$ cat src/rtl/attack_scheduler_pkg.sv
// Shared types and constants for the attack scheduler: per-player timeline
// states, default frame counts and the frame counter width.
package attack_pkg;

   typedef enum logic [1:0] {
      IDLE     = 2'd0,
      WINDUP   = 2'd1,
      STRIKE   = 2'd2,
      COOLDOWN = 2'd3
   } atk_state_t;

   localparam int WINDUP_FRAMES_DEF   = 4;
   localparam int COOLDOWN_FRAMES_DEF = 30;
   localparam int DMG_BASE_DEF        = 1;

   // Wide enough for a doubled (parried) cooldown.
   localparam int CNT_W = $clog2(2 * COOLDOWN_FRAMES_DEF + 1);

   localparam int C1 = 0;
   localparam int C2 = 1;

   function automatic int cnt_width(input int windup, input int cooldown);
      int top_val;
      top_val = (windup > 2 * cooldown) ? windup : 2 * cooldown;
      return (top_val < 1) ? 1 : $clog2(top_val + 1);
   endfunction

endpackage

$ cat src/rtl/attack_scheduler_if.sv
// Play-side bundle of the attack scheduler; parry_pulse exists only when
// PARRY_EN is defined.
interface attack_scheduler_if;
   logic       enable;
   logic       frame_tick;
   logic [1:0] atk_req;
   logic       touching;
   logic       hit_valid;
   logic       hit_target;
   logic [3:0] hit_dmg;
   logic [1:0] busy;
   logic [1:0] cooling;
`ifdef PARRY_EN
   logic       parry_pulse;

   modport master (output enable, frame_tick, atk_req, touching,
                   input  hit_valid, hit_target, hit_dmg, busy, cooling, parry_pulse);
   modport slave  (input  enable, frame_tick, atk_req, touching,
                   output hit_valid, hit_target, hit_dmg, busy, cooling, parry_pulse);
`else
   modport master (output enable, frame_tick, atk_req, touching,
                   input  hit_valid, hit_target, hit_dmg, busy, cooling);
   modport slave  (input  enable, frame_tick, atk_req, touching,
                   output hit_valid, hit_target, hit_dmg, busy, cooling);
`endif
endinterface

$ cat src/rtl/attack_timeline.sv
// One player's attack timeline: key edge detect, IDLE/WINDUP/STRIKE/COOLDOWN
// state machine and the shared frame counter.
module attack_timeline
   import attack_pkg::*;
#(
   parameter int WINDUP_FRAMES   = WINDUP_FRAMES_DEF,
   parameter int COOLDOWN_FRAMES = COOLDOWN_FRAMES_DEF,
   parameter int CW              = CNT_W
) (
   input  logic       clk,
   input  logic       reset,
   input  logic       enable,
   input  logic       frame_tick,
   input  logic       atk_key,
   input  logic       grant,
   input  logic       double_cd,
   output logic       strike_req,
   output atk_state_t state
);

   localparam logic [CW-1:0] WINDUP_LOAD = CW'(WINDUP_FRAMES);
   localparam logic [CW-1:0] CD_LOAD     = CW'(COOLDOWN_FRAMES);
   localparam logic [CW-1:0] CD2_LOAD    = CW'(2 * COOLDOWN_FRAMES);

   atk_state_t    state_reg, state_next;
   logic [CW-1:0] cnt_reg, cnt_next;
   logic          key_prev_reg, key_prev_next;
   logic          launch;

   always_ff @(posedge clk or posedge reset) begin
      if (reset) begin
         state_reg    <= IDLE;
         cnt_reg      <= '0;
         key_prev_reg <= 1'b0;
      end else begin
         state_reg    <= state_next;
         cnt_reg      <= cnt_next;
         key_prev_reg <= key_prev_next;
      end
   end

   // Every state entry loads the counter, so a coincident frame_tick is lost.
   always_comb begin
      state_next    = state_reg;
      cnt_next      = cnt_reg;
      key_prev_next = atk_key;
      launch        = atk_key & ~key_prev_reg;
      if (!enable) begin
         state_next    = IDLE;
         cnt_next      = '0;
         key_prev_next = 1'b0;
      end else begin
         case (state_reg)
            IDLE: if (launch) begin
               cnt_next   = WINDUP_LOAD;
               state_next = (WINDUP_FRAMES == 0) ? STRIKE : WINDUP;
            end
            WINDUP: if (frame_tick) begin
               if (cnt_reg == CW'(1)) begin
                  state_next = STRIKE;
                  cnt_next   = '0;
               end else begin
                  cnt_next = cnt_reg - CW'(1);
               end
            end
            STRIKE: if (grant) begin
               state_next = COOLDOWN;
               cnt_next   = double_cd ? CD2_LOAD : CD_LOAD;
            end
            COOLDOWN: if (frame_tick) begin
               if (cnt_reg == CW'(1)) begin
                  state_next = IDLE;
                  cnt_next   = '0;
               end else begin
                  cnt_next = cnt_reg - CW'(1);
               end
            end
            default: state_next = IDLE;
         endcase
      end
   end

   always_comb begin
      strike_req = (state_reg == STRIKE);
      state      = state_reg;
   end

endmodule

$ cat src/rtl/attack_scheduler.sv
// Two attack timelines sharing one registered damage port through a
// round-robin arbiter. Optional parry landing is enabled by PARRY_EN.
module attack_scheduler
   import attack_pkg::*;
#(
   parameter int WINDUP_FRAMES   = WINDUP_FRAMES_DEF,
   parameter int COOLDOWN_FRAMES = COOLDOWN_FRAMES_DEF,
   parameter int DMG_BASE        = DMG_BASE_DEF
) (
   input logic               clk,
   input logic               reset,
   attack_scheduler_if.slave bus
);

   localparam int         CW  = cnt_width(WINDUP_FRAMES, COOLDOWN_FRAMES);
   localparam logic [3:0] DMG = 4'(DMG_BASE);

   atk_state_t st [2];
   logic [1:0] req;
   logic [1:0] grant;
   logic [1:0] double_cd;
   logic       winner;
   logic       rr_reg, rr_next;
   logic       parry;
   logic       hit;
   logic       hit_valid_reg, hit_target_reg;
   logic [3:0] hit_dmg_reg;

   for (genvar gi = 0; gi < 2; gi++) begin : g_player
      attack_timeline #(
         .WINDUP_FRAMES  (WINDUP_FRAMES),
         .COOLDOWN_FRAMES(COOLDOWN_FRAMES),
         .CW             (CW)
      ) u_timeline (
         .clk       (clk),
         .reset     (reset),
         .enable    (bus.enable),
         .frame_tick(bus.frame_tick),
         .atk_key   (bus.atk_req[gi]),
         .grant     (grant[gi]),
         .double_cd (double_cd[gi]),
         .strike_req(req[gi]),
         .state     (st[gi])
      );
   end

   // rr_ptr only moves when both players strike in the same cycle.
   always_comb begin
      grant   = 2'b00;
      winner  = 1'b0;
      rr_next = rr_reg;
      if (bus.enable) begin
         case (req)
            2'b01: begin grant = 2'b01; winner = 1'b0; end
            2'b10: begin grant = 2'b10; winner = 1'b1; end
            2'b11: begin
               winner  = rr_reg;
               grant   = rr_reg ? 2'b10 : 2'b01;
               rr_next = ~rr_reg;
            end
            default: ;
         endcase
      end
   end

`ifdef PARRY_EN
   assign parry = (|grant) & bus.touching & (st[~winner] == WINDUP);
`else
   assign parry = 1'b0;
`endif
   assign hit       = (|grant) & bus.touching & ~parry;
   assign double_cd = grant & {2{parry}};

   always_ff @(posedge clk or posedge reset) begin
      if (reset) begin
         rr_reg         <= 1'b0;
         hit_valid_reg  <= 1'b0;
         hit_target_reg <= 1'b0;
         hit_dmg_reg    <= 4'd0;
      end else begin
         rr_reg         <= rr_next;
         hit_valid_reg  <= hit;
         hit_target_reg <= hit & ~winner;
         hit_dmg_reg    <= hit ? DMG : 4'd0;
      end
   end

`ifdef PARRY_EN
   logic parry_reg;
   always_ff @(posedge clk or posedge reset) begin
      if (reset) parry_reg <= 1'b0;
      else       parry_reg <= parry;
   end
   assign bus.parry_pulse = parry_reg & bus.enable;
`endif

   assign bus.hit_valid  = hit_valid_reg & bus.enable;
   assign bus.hit_target = hit_target_reg;
   assign bus.hit_dmg    = hit_dmg_reg;

   always_comb begin
      bus.busy    = 2'b00;
      bus.cooling = 2'b00;
      for (int i = 0; i < 2; i++) begin
         bus.busy[i]    = (st[i] != IDLE);
         bus.cooling[i] = (st[i] == COOLDOWN);
      end
   end

endmodule

$ cat src/flat_wrapper.sv
// flat-port wrapper written by rule: the top's interface ports become plain ports
module attack_scheduler_flat import attack_pkg::*;
#(
   parameter int WINDUP_FRAMES   = WINDUP_FRAMES_DEF,
   parameter int COOLDOWN_FRAMES = COOLDOWN_FRAMES_DEF,
   parameter int DMG_BASE        = DMG_BASE_DEF
)
  (clk, reset, bus_enable, bus_frame_tick, bus_atk_req, bus_touching, bus_hit_valid, bus_hit_target, bus_hit_dmg, bus_busy, bus_cooling);
  attack_scheduler_if bus_i ();
  input logic clk;
  input logic reset;
  input wire logic [$bits(bus_i.enable)-1:0] bus_enable;
  input wire logic [$bits(bus_i.frame_tick)-1:0] bus_frame_tick;
  input wire logic [$bits(bus_i.atk_req)-1:0] bus_atk_req;
  input wire logic [$bits(bus_i.touching)-1:0] bus_touching;
  output wire logic [$bits(bus_i.hit_valid)-1:0] bus_hit_valid;
  output wire logic [$bits(bus_i.hit_target)-1:0] bus_hit_target;
  output wire logic [$bits(bus_i.hit_dmg)-1:0] bus_hit_dmg;
  output wire logic [$bits(bus_i.busy)-1:0] bus_busy;
  output wire logic [$bits(bus_i.cooling)-1:0] bus_cooling;
  assign bus_i.enable = bus_enable;
  assign bus_i.frame_tick = bus_frame_tick;
  assign bus_i.atk_req = bus_atk_req;
  assign bus_i.touching = bus_touching;
  assign bus_hit_valid = bus_i.hit_valid;
  assign bus_hit_target = bus_i.hit_target;
  assign bus_hit_dmg = bus_i.hit_dmg;
  assign bus_busy = bus_i.busy;
  assign bus_cooling = bus_i.cooling;
  attack_scheduler #(.WINDUP_FRAMES(WINDUP_FRAMES), .COOLDOWN_FRAMES(COOLDOWN_FRAMES), .DMG_BASE(DMG_BASE)) u_core (.clk(clk), .reset(reset), .bus(bus_i));
endmodule
$ cat config.mk
export PLATFORM = asap7
export DESIGN_NAME = attack_scheduler_flat
export DESIGN_NICKNAME = d
export VERILOG_FILES = /design/src/rtl/attack_scheduler_pkg.sv /design/src/rtl/attack_scheduler_if.sv /design/src/rtl/attack_timeline.sv /design/src/rtl/attack_scheduler.sv /design/src/flat_wrapper.sv
export SDC_FILE = /design/constraint.sdc
export NUM_CORES = 1
export LEC_CHECK = 0
export ABC_CLOCK_PERIOD_IN_PS = 361
export BUFFER_PORTS_ARGS = -buffer_cell BUFx2_ASAP7_75t_R
export CAP_MARGIN = 20
export CELL_PAD_IN_SITES_DETAIL_PLACEMENT = 1
export CELL_PAD_IN_SITES_GLOBAL_PLACEMENT = 1
export CORE_MARGIN = 1.2
export CORE_UTILIZATION = 42
export CORNER = WC
export DETAILED_ROUTE_END_ITERATION = 12
export GPL_ROUTABILITY_DRIVEN = 0
export PLACE_DENSITY = 0.75
export SETUP_SLACK_MARGIN = 2.0
export SYNTH_ARGS = -nofsm -noshare
export SYNTH_HDL_FRONTEND = slang
export SYNTH_SLANG_ARGS = --single-unit
$ cat constraint.sdc
# times in ps, capacitances in fF
create_clock -name clk -period 361 [get_ports clk]
set_clock_uncertainty 10 [all_clocks]
set_input_delay 18.05 -clock clk [delete_from_list [all_inputs] [get_ports clk]]
set_output_delay 18.05 -clock clk [all_outputs]
set_load 1 [all_outputs]
## Word-level counts from Yosys, hierarchy flattened

Index checks and enable logic that the tools add are counted.

- Flip-flop bits (word level): 25
- Bits of input ports: 7
- Output and inout bits: 10
- Word-level logic and storage cells: 94

- Add/subtract/negate cells: 2
- Equality and inequality tests: 25
- Muxes and demuxes: 36
- Bitwise operators: 9
- Reductions and logical operators: 12

Operators by type and width:

| operator | count |
|---|---|
| two-way mux 6 bit | 10 |
| case mux 6 bit (3 select lines) | 2 |
| two-way mux 2 bit | 16 |
| inequality test 3 bit (second input constant) | 9 |
| case mux 2 bit (4 select lines) | 2 |
| inequality test 3 x 2 -> 1 bit (second input constant) | 5 |
| equality test 2 bit (second input constant) | 6 |
| equality test 6 x 1 -> 1 bit (second input constant) | 2 |
| AND reduction 6 bit | 2 |
| subtractor 6 x 1 -> 6 bit (second input constant) | 2 |
| equality test 2 x 1 -> 1 bit (second input constant) | 3 |
| case mux 2 bit (3 select lines) | 1 |
| AND reduction 3 bit | 2 |
| OR reduction 2 bit | 3 |
| bitwise AND 1 bit | 5 |
| logical NOT 2 bit | 2 |
| two-way mux 1 bit | 4 |
| NOT 1 bit | 4 |
| nonzero test 2 bit | 2 |
| case mux 1 bit (2 select lines) | 1 |
| AND reduction 2 bit | 1 |

## Logic depth before layout (Yosys ltp)

Gate-level depths: netlist (run 1).

- Depth after elaboration: 7
- Gate-level depth with buffers: 8
- Depth with buffers taken out: 5

## By module

Synthesis (run 1) repeated with hierarchy kept, for this count alone.

- Cell total of the unflattened synthesis: 174
- Area, all modules: 23.518 um2

By module, submodules not included:

| module | instances | cells each | area each (um2) | seq. area each (um2) |
|---|---|---|---|---|
| attack_timeline | 2 | 73 | 10.133 | 3.412 |
| attack_scheduler | 1 | 28 | 3.251 | 1.137 |

## Worst setup path before layout (run 1)

No wires, ideal clock.

- Kind: flip-flop to flip-flop
- Start: register u_core.g_player[1].u_timeline.state_reg[1]
- End: register u_core.g_player[1].u_timeline.cnt_reg[1]
- Library setup time: 10.6 ps
- Data arrival time: 367.5 ps
- Required time: 340.4 ps
- Path slack: -27.1 ps
- Stages on the path, launching flop included: 8
- Buffers on the path: 2
- Period minus slack after synthesis: 388.1 ps
- Cells stage by stage: DFFASRHQNx1 -> INVx1 -> AND3x1 -> AO221x1 -> BUFx6f -> NAND2x1 -> OA211x2 -> BUFx6f

- Longest elaborated chain between the ends: 6
- Elaborated cells between the ends (all ways): 16
- Those cells by class: eq/ne (9); mux (4); reduce/logical (3)

RTL lines:

| what | line | text |
|---|---|---|
| start: declaration | attack_timeline.sv:25 | `atk_state_t state_reg, state_next;` |
| start signal: assignment | attack_timeline.sv:36 | `state_reg <= state_next;` |
| equality test 2 bit | attack_timeline.sv:53, attack_timeline.sv:84 |  |
| equality test 2 bit or equality test 2 x 1 -> 1 bit (tied branches) | attack_scheduler.sv:53 | `case (req)` |
| case mux 2 bit (3 select lines) | attack_scheduler.sv:53 |  |
| two-way mux 2 bit | attack_scheduler.sv:52 | `if (bus.enable) begin` |
| inequality test 3 x 2 -> 1 bit (no source line) | - |  |
| AND reduction 3 bit (no source line) | - |  |
| end signal: assignment | attack_timeline.sv:37 | `cnt_reg <= cnt_next;` |
| end: declaration | attack_timeline.sv:26 | `logic [CW-1:0] cnt_reg, cnt_next;` |

Several ways; a longest one is shown, not always the timed one.
A chain may end at the register's enable or synchronous reset.

## Worst setup path after layout (run 1)

- Start: register u_core.g_player[1].u_timeline.state_reg[0]
- End: register u_core.g_player[1].u_timeline.cnt_reg[3]

Same word-level chain as after synthesis.

==> results.py, run 1 <==
metrics = {
    "logic_synthesis": {
        "async_reset_ff_share_pct": 100,
        "synth-simple-area-share_pct": 26.0,
        "synth_compound_area_share_pct": 17.5,
        "synthCells": 154,
        "yosysSeqAreaShare_pct": 39.4,
        "ys.flop_type": "DFFASRHQNx1",
        "synth_comb_area_leader": "simple AND/OR/NAND/NOR gates",
        "yosysWarningCount": 1,
        "ys_ff_latch": 21,
        "synth_xor_area_share_pct": 3.17,
        "netlist_area_um2": 20.2,
        "synth_fa_ha_area_share_pct": 0,
        "synth_cell_types": 30,
        "postSynthAreaPerCell_um2": 0.131,
    },
    "placed_design": {
        "dp_slack_ps": -30.8,
        "dp.cells": 251,
        "dpl.hpwl_um": 351,
        "port_buffers": 13,
    },
    "clock_network": {
        "root_buffer": "BUFx2",
        "tritoncts": "built",
        "h-tree-depth": 1,
        "cts_buffers": 3,
        "clock-sinks": 21,
        "clock_latency_ps": 69,
        "path_clk_slew_ps": 54,
        "clockBufferDepth": 2,
    },
    "floorplanning": {
        "die-area_um2": 87.2,
        "pin_count": 17,
        "rows": 25,
        "start_util_pct": 43.7,
        "die_x_um": 9.34,
        "coreArea_um2": 46.3,
        "die_y_um": 9.34,
    },
    "run_status": {
        "violations": "negative setup slack",
        "status": "finished, violations left",
    },
    "timing": {
        "tightest_slew_ps": 103,
        "fmax_mhz": 2650,
        "relSlewSlack_pct": 67.8,
        "fin_crit_ps": 377,
        "finalMaxSlewViolations": 0,
        "setup_tns_ps": -105,
        "hold_violations": 0,
        "final.period_utilization_pct": 105,
        "rsz0062_at_grt": "true",
        "whs_ps": 3.54,
        "setup_viol": 9,
        "setup_ws_ps": -16.3,
    },
    "grt": {
        "grt_start_max_net_pins": 17,
        "grt_pass1_wl_um": 744,
        "grt.total_usage_pct": 6.61,
        "grt-ovfl-total": 0,
        "grt_pass1_vias": 1626,
    },
    "worst_setup_path": {
        "cp_max_fo": 5,
        "cp_top_family": "compound AO/OA/AOI/OAI gates",
        "worst-r2r-setup-slack_ps": -16,
        "max_stage_delay_ps": 117,
        "cp_data_required_time_ps": 394,
        "reg2reg_from": "u_core.g_player[1].u_timeline.state[0]",
        "crit_arrival_ps": 411,
        "crit_chain": "BUFx3, NAND2x2, AOI211x1, AO221x2, NAND2x1, OA211x2",
        "path_class": "reg -> reg",
        "cp-start-kind": "register",
        "endpoint_kind": "register",
        "r2r_cells": 6,
        "cp_slowest_cell": "DFFASRHQNx1",
        "timing.critical_path.buf_inv": 1,
        "timing.rr.end": "u_core.g_player[1].u_timeline.cnt_reg[3]",
    },
    "layout": {
        "finalNonFillerCells": 272,
        "diodes": 0,
        "area.growth.synth_to_final_pct": 26.6,
        "largest_reg_flops": 12,
        "nets": 230,
        "layout_commonest_cell": "BUFx2",
        "drive_gt1_share_pct": 43.7,
        "final_cell_mix": "BUFx2, INVx1, DFFASRHQNx1, TIEHIx1, AND3x1",
    },
    "pwr": {
        "peakVddDrop_v": 0.00111,
        "p_leak_nw": 261,
        "powerDensity_nw_per_um2": 4390,
    },
    "routing": {
        "ant_nets": 0,
        "wirelength_um": 445,
        "firstDrtPassIters": 4,
        "viasPerCell": 5.69,
        "wl_per_cell_um": 1.64,
        "drt-initial-drc-count": 46,
        "route.detailed.drc": 0,
        "via_count": 1548,
    },
    "flow_run": {
        "max-cap-violations": 0,
    },
    "worst_hold_path": {
        "min_path_type": "in -> async",
    },
}
[power breakdown]
group	internal [mW]	switching, mW
logic	0.0229	0.0211
registers	0.0406	0.00323
clock network	0.00880	0.0155
total	0.0723	0.0399
[worst max-delay path by stage]
| stage | end | slack [ps] | depth (start not counted) | from |
|---|---|---|---|---|
| 6_report | u_core.g_player[1].u_timeline.cnt_reg[3] | -16 | 6 | u_core.g_player[1].u_timeline.state[0] |
| 5_1_grt | u_core.g_player[1].u_timeline.cnt_reg[2] | -27 | 6 | u_core.g_player[1].u_timeline.state[0] |
| 2_1_floorplan | u_core.g_player[1].u_timeline.cnt_reg[1] | -25 | 7 | u_core.g_player[1].u_timeline.state[1] |
| 3_3_place_gp | u_core.g_player[0].u_timeline.cnt_reg[5] | -21 | 5 | u_core.g_player[1].u_timeline.state[0] |
| 4_1_cts | u_core.g_player[1].u_timeline.cnt_reg[3] | -19 | 6 | u_core.g_player[1].u_timeline.state[0] |
| 3_5_place_dp | u_core.g_player[0].u_timeline.cnt_reg[5] | -31 | 5 | u_core.g_player[1].u_timeline.state[0] |
[synth_stat cells, types with 2 or more instances]
cell type	number	area, µm²
NOR2x1	4	0.350
OR3x1	5	0.437
BUFx6f	7	1.02
XNOR2x2	3	0.481
OAI21x1	2	0.233
NAND2x1	10	0.875
AND4x1	7	0.714
INVx1	22	0.962
AND2x2	9	0.787
AO32x1	2	0.233
BUFx2	9	0.656
AND3x1	14	1.22
OA21x2	8	0.816
AO22x1	2	0.262
OR2x2	2	0.175
AO21x1	8	0.700
OA211x2	6	0.700
AOI211x1	2	0.350
DFFASRHQNx1	21	7.96
[kinds of logic after synthesis]
kind of cell / Yosys count
compound gates: 32
xor+xnor: 4
buf+inv: 39
flops: 21
other cells: 2
simple gates: 56
[layout make-up]
type	instances	area [µm²]
inverter	22	0.962
sequential	21	7.96
tie	24	1.05
fill	363	20.7
tap	50	1.46
multi-input combinational	92	9.48
clock buffer	4	0.292
timing repair buffer	59	4.37
[layer usage]
layer	global-route usage [%]	routed length, µm
M4	1.40	26
M2	13.1	161
M7	0	0
M5	1.50	7
M3	15.6	250
M6	0	0
[worst min-delay path, delay by kind of cell]
family | cells | cell delay (ps)
buffers and inverters | 4 | 120
[metrics by stage]
step | instance area (µm²) | total power [mW] | util, %
2_1_floorplan | 21.2 | 0.0817 | -
3_3_place_gp | 23.9 | 0.0847 | 51.7
3_5_place_dp | 23.9 | 0.0859 | 51.7
4_1_cts | 25.3 | 0.112 | 54.6
5_1_grt | 25.6 | 0.118 | 55.2
6_report | 25.6 | 0.112 | 55.2
[repair_timing]
item	in CTS	in global routing
endpoints found under the hold margin	15	0
pin swaps	2	5
resized for setup	1	4
endpoints found under the setup margin	12	12
hold buffers	10	0
setup buffers	4	4
Note: power is estimated with default switching activity, not from simulation.
==> inputs of run 2 (changes only) <==
==> constraint.sdc (replaced) <==
# times in ps, capacitances in fF
create_clock -name clk -period 361 [get_ports clk]
set_clock_uncertainty 10 [all_clocks]
set_input_delay 0 -clock clk [delete_from_list [all_inputs] [get_ports clk]]
set_output_delay 0 -clock clk [all_outputs]
set_load 1 [all_outputs]
==> run 2 against run 1 <==
The run still ends with negative setup slack unresolved. Critical path type unchanged. Hold slack better by 0.16 ps. Critical endpoint unchanged. Largest cell class unchanged. Worst setup slack worse by 6.8 ps. Fmax shrank 1.8%.
==> results.py, run 2 (synthesis gave the netlist of run 1 again) <==
metrics = {
    "routing": {
        "firstDrtPassIters": 3,
        "drt-initial-drc-count": 27,
        "via_count": 1628,
        "viasPerCell": 5.84,
        "wl_per_cell_um": 1.74,
        "route.detailed.drc": 0,
        "wirelength_um": 486,
        "ant_nets": 0,
    },
    "clock_network": {
        "tritoncts": "built",
        "root_buffer": "BUFx2",
        "clock-sinks": 21,
        "h-tree-depth": 1,
        "clock_latency_ps": 69,
        "path_clk_slew_ps": 55,
        "clockBufferDepth": 2,
        "cts_buffers": 3,
    },
    "timing": {
        "setup_viol": 9,
        "fmax_mhz": 2600,
        "hold_violations": 0,
        "rsz0062_at_grt": "true",
        "fin_crit_ps": 384,
        "setup_ws_ps": -23.1,
        "finalMaxSlewViolations": 0,
        "final.period_utilization_pct": 106,
        "relSlewSlack_pct": 69.6,
        "setup_tns_ps": -132,
        "tightest_slew_ps": 97.3,
    },
    "worst_setup_path": {
        "cp_max_fo": 5,
        "crit_chain": "BUFx3, NAND2x2, AOI211x1, AO221x2, NAND2x1, OA211x2",
        "cp-start-kind": "register",
        "max_stage_delay_ps": 118,
        "cp_slowest_cell": "DFFASRHQNx1",
        "timing.critical_path.buf_inv": 1,
        "crit_arrival_ps": 418,
        "path_class": "reg -> reg",
        "cp_top_family": "compound AO/OA/AOI/OAI gates",
        "endpoint_kind": "register",
        "cp_data_required_time_ps": 395,
    },
    "floorplanning": {
        "start_util_pct": 43.7,
        "pin_count": 17,
        "die_y_um": 9.34,
        "rows": 25,
        "coreArea_um2": 46.3,
        "die-area_um2": 87.2,
        "die_x_um": 9.34,
    },
    "grt": {
        "grt_pass1_vias": 1670,
        "grt-ovfl-total": 0,
        "grt.total_usage_pct": 7.02,
        "grt_start_max_net_pins": 17,
        "grt_pass1_wl_um": 790,
    },
    "layout": {
        "largest_reg_flops": 12,
        "drive_gt1_share_pct": 45.4,
        "nets": 237,
        "final_cell_mix": "BUFx2, INVx1, DFFASRHQNx1, TIEHIx1, AND3x1",
        "layout_commonest_cell": "BUFx2",
        "diodes": 0,
        "area.growth.synth_to_final_pct": 29.3,
    },
    "run_status": {
        "status": "finished, violations left",
        "violations": "negative setup slack",
    },
    "pwr": {
        "peakVddDrop_v": 0.00112,
        "p_leak_nw": 270,
        "powerDensity_nw_per_um2": 4370,
        "power_uw": 114,
    },
    "placed_design": {
        "port_buffers": 13,
        "dpl.hpwl_um": 351,
    },
    "worst_hold_path": {
        "min_path_type": "in -> reg",
    },
    "flow_run": {
        "max-cap-violations": 0,
    },
}
## run 2: layout make-up
class                   count  area (µm²)
clock buffers               4       0.292
repair buffers             66        4.87
well taps                  50        1.46
inverters                  22       0.962
tie cells                  24        1.05
multi-input cells          92        9.54
fillers                   373        20.2
flip-flops and latches     21        7.96
## run 2: repair_timing
item / in CTS / in global routing
hold endpoints to repair: 19 / 1
hold buffers: 15 / 1
resized for setup: 1 / 3
setup endpoints to repair: 12 / 13
gates cloned: 0 / 0
setup buffers: 4 / 4
pin swaps: 2 / 7
## run 2: metrics by stage
stage	instances	hold slack [ps]	cell area (µm²)	setup WS [ps]	utilization, %
floorplan	176	-8.05	21.2	-24.9	-
global placement	251	19.9	23.9	-21.4	51.7
detailed placement	251	20.8	23.9	-30.8	51.7
CTS	274	1.71	25.7	-18.8	55.4
global route	279	2.67	26.1	-29.0	56.4
finish	279	3.70	26.1	-23.1	56.4
## run 2: worst paths after layout
check / startpoint / endpoint / depth (start not counted) / slack (ps)
setup / recovery: u_core.g_player[1].u_timeline.state[0] / u_core.g_player[1].u_timeline.cnt_reg[3] / 6 / -23
hold / removal: bus_enable / u_core.g_player[1].u_timeline.state[1] / 3 / 4
setup reg to reg: u_core.g_player[1].u_timeline.state[0] / u_core.g_player[1].u_timeline.cnt_reg[3] / 6 / -23
hold reg to reg: u_core.g_player[0].u_timeline.cnt_reg[5] / u_core.g_player[0].u_timeline.cnt_reg[5] / 2 / 98
max in group asynchronous: reset / u_core.g_player[1].u_timeline.cnt_reg[5] / 5 / 287
min in group asynchronous: reset / u_core.g_player[0].u_timeline.state[1] / 5 / 4
## run 2: where the power goes
group	total (mW)	switching, mW	leakage [nW]	internal [mW]
Sequential	0.0440	0.00332	43.5	0.0406
Clock	0.0247	0.0159	3.77	0.00880
Combinational	0.0456	0.0218	223	0.0236
## run 2: worst register-to-register path, stage by stage, from the launching register on
cell	delay, ps
DFFASRHQNx1	118
BUFx3	45
NAND2x2	22
AOI211x1	23
AO221x2	79
NAND2x1	23
OA211x2	40
## run 2: layer usage
layer | share of wire [%] | global-route usage, % | wire, µm | vias up
M1 | - | - | - | 634
M2 | 35 | 14.2 | 171 | 918
M3 | 57 | 16.4 | 278 | 66
M4 | 5.8 | 1.31 | 28 | 10
M5 | 1.6 | 1.60 | 8 | 0
M6 | 0 | 0 | 0 | 0
M7 | 0 | 0 | 0 | -
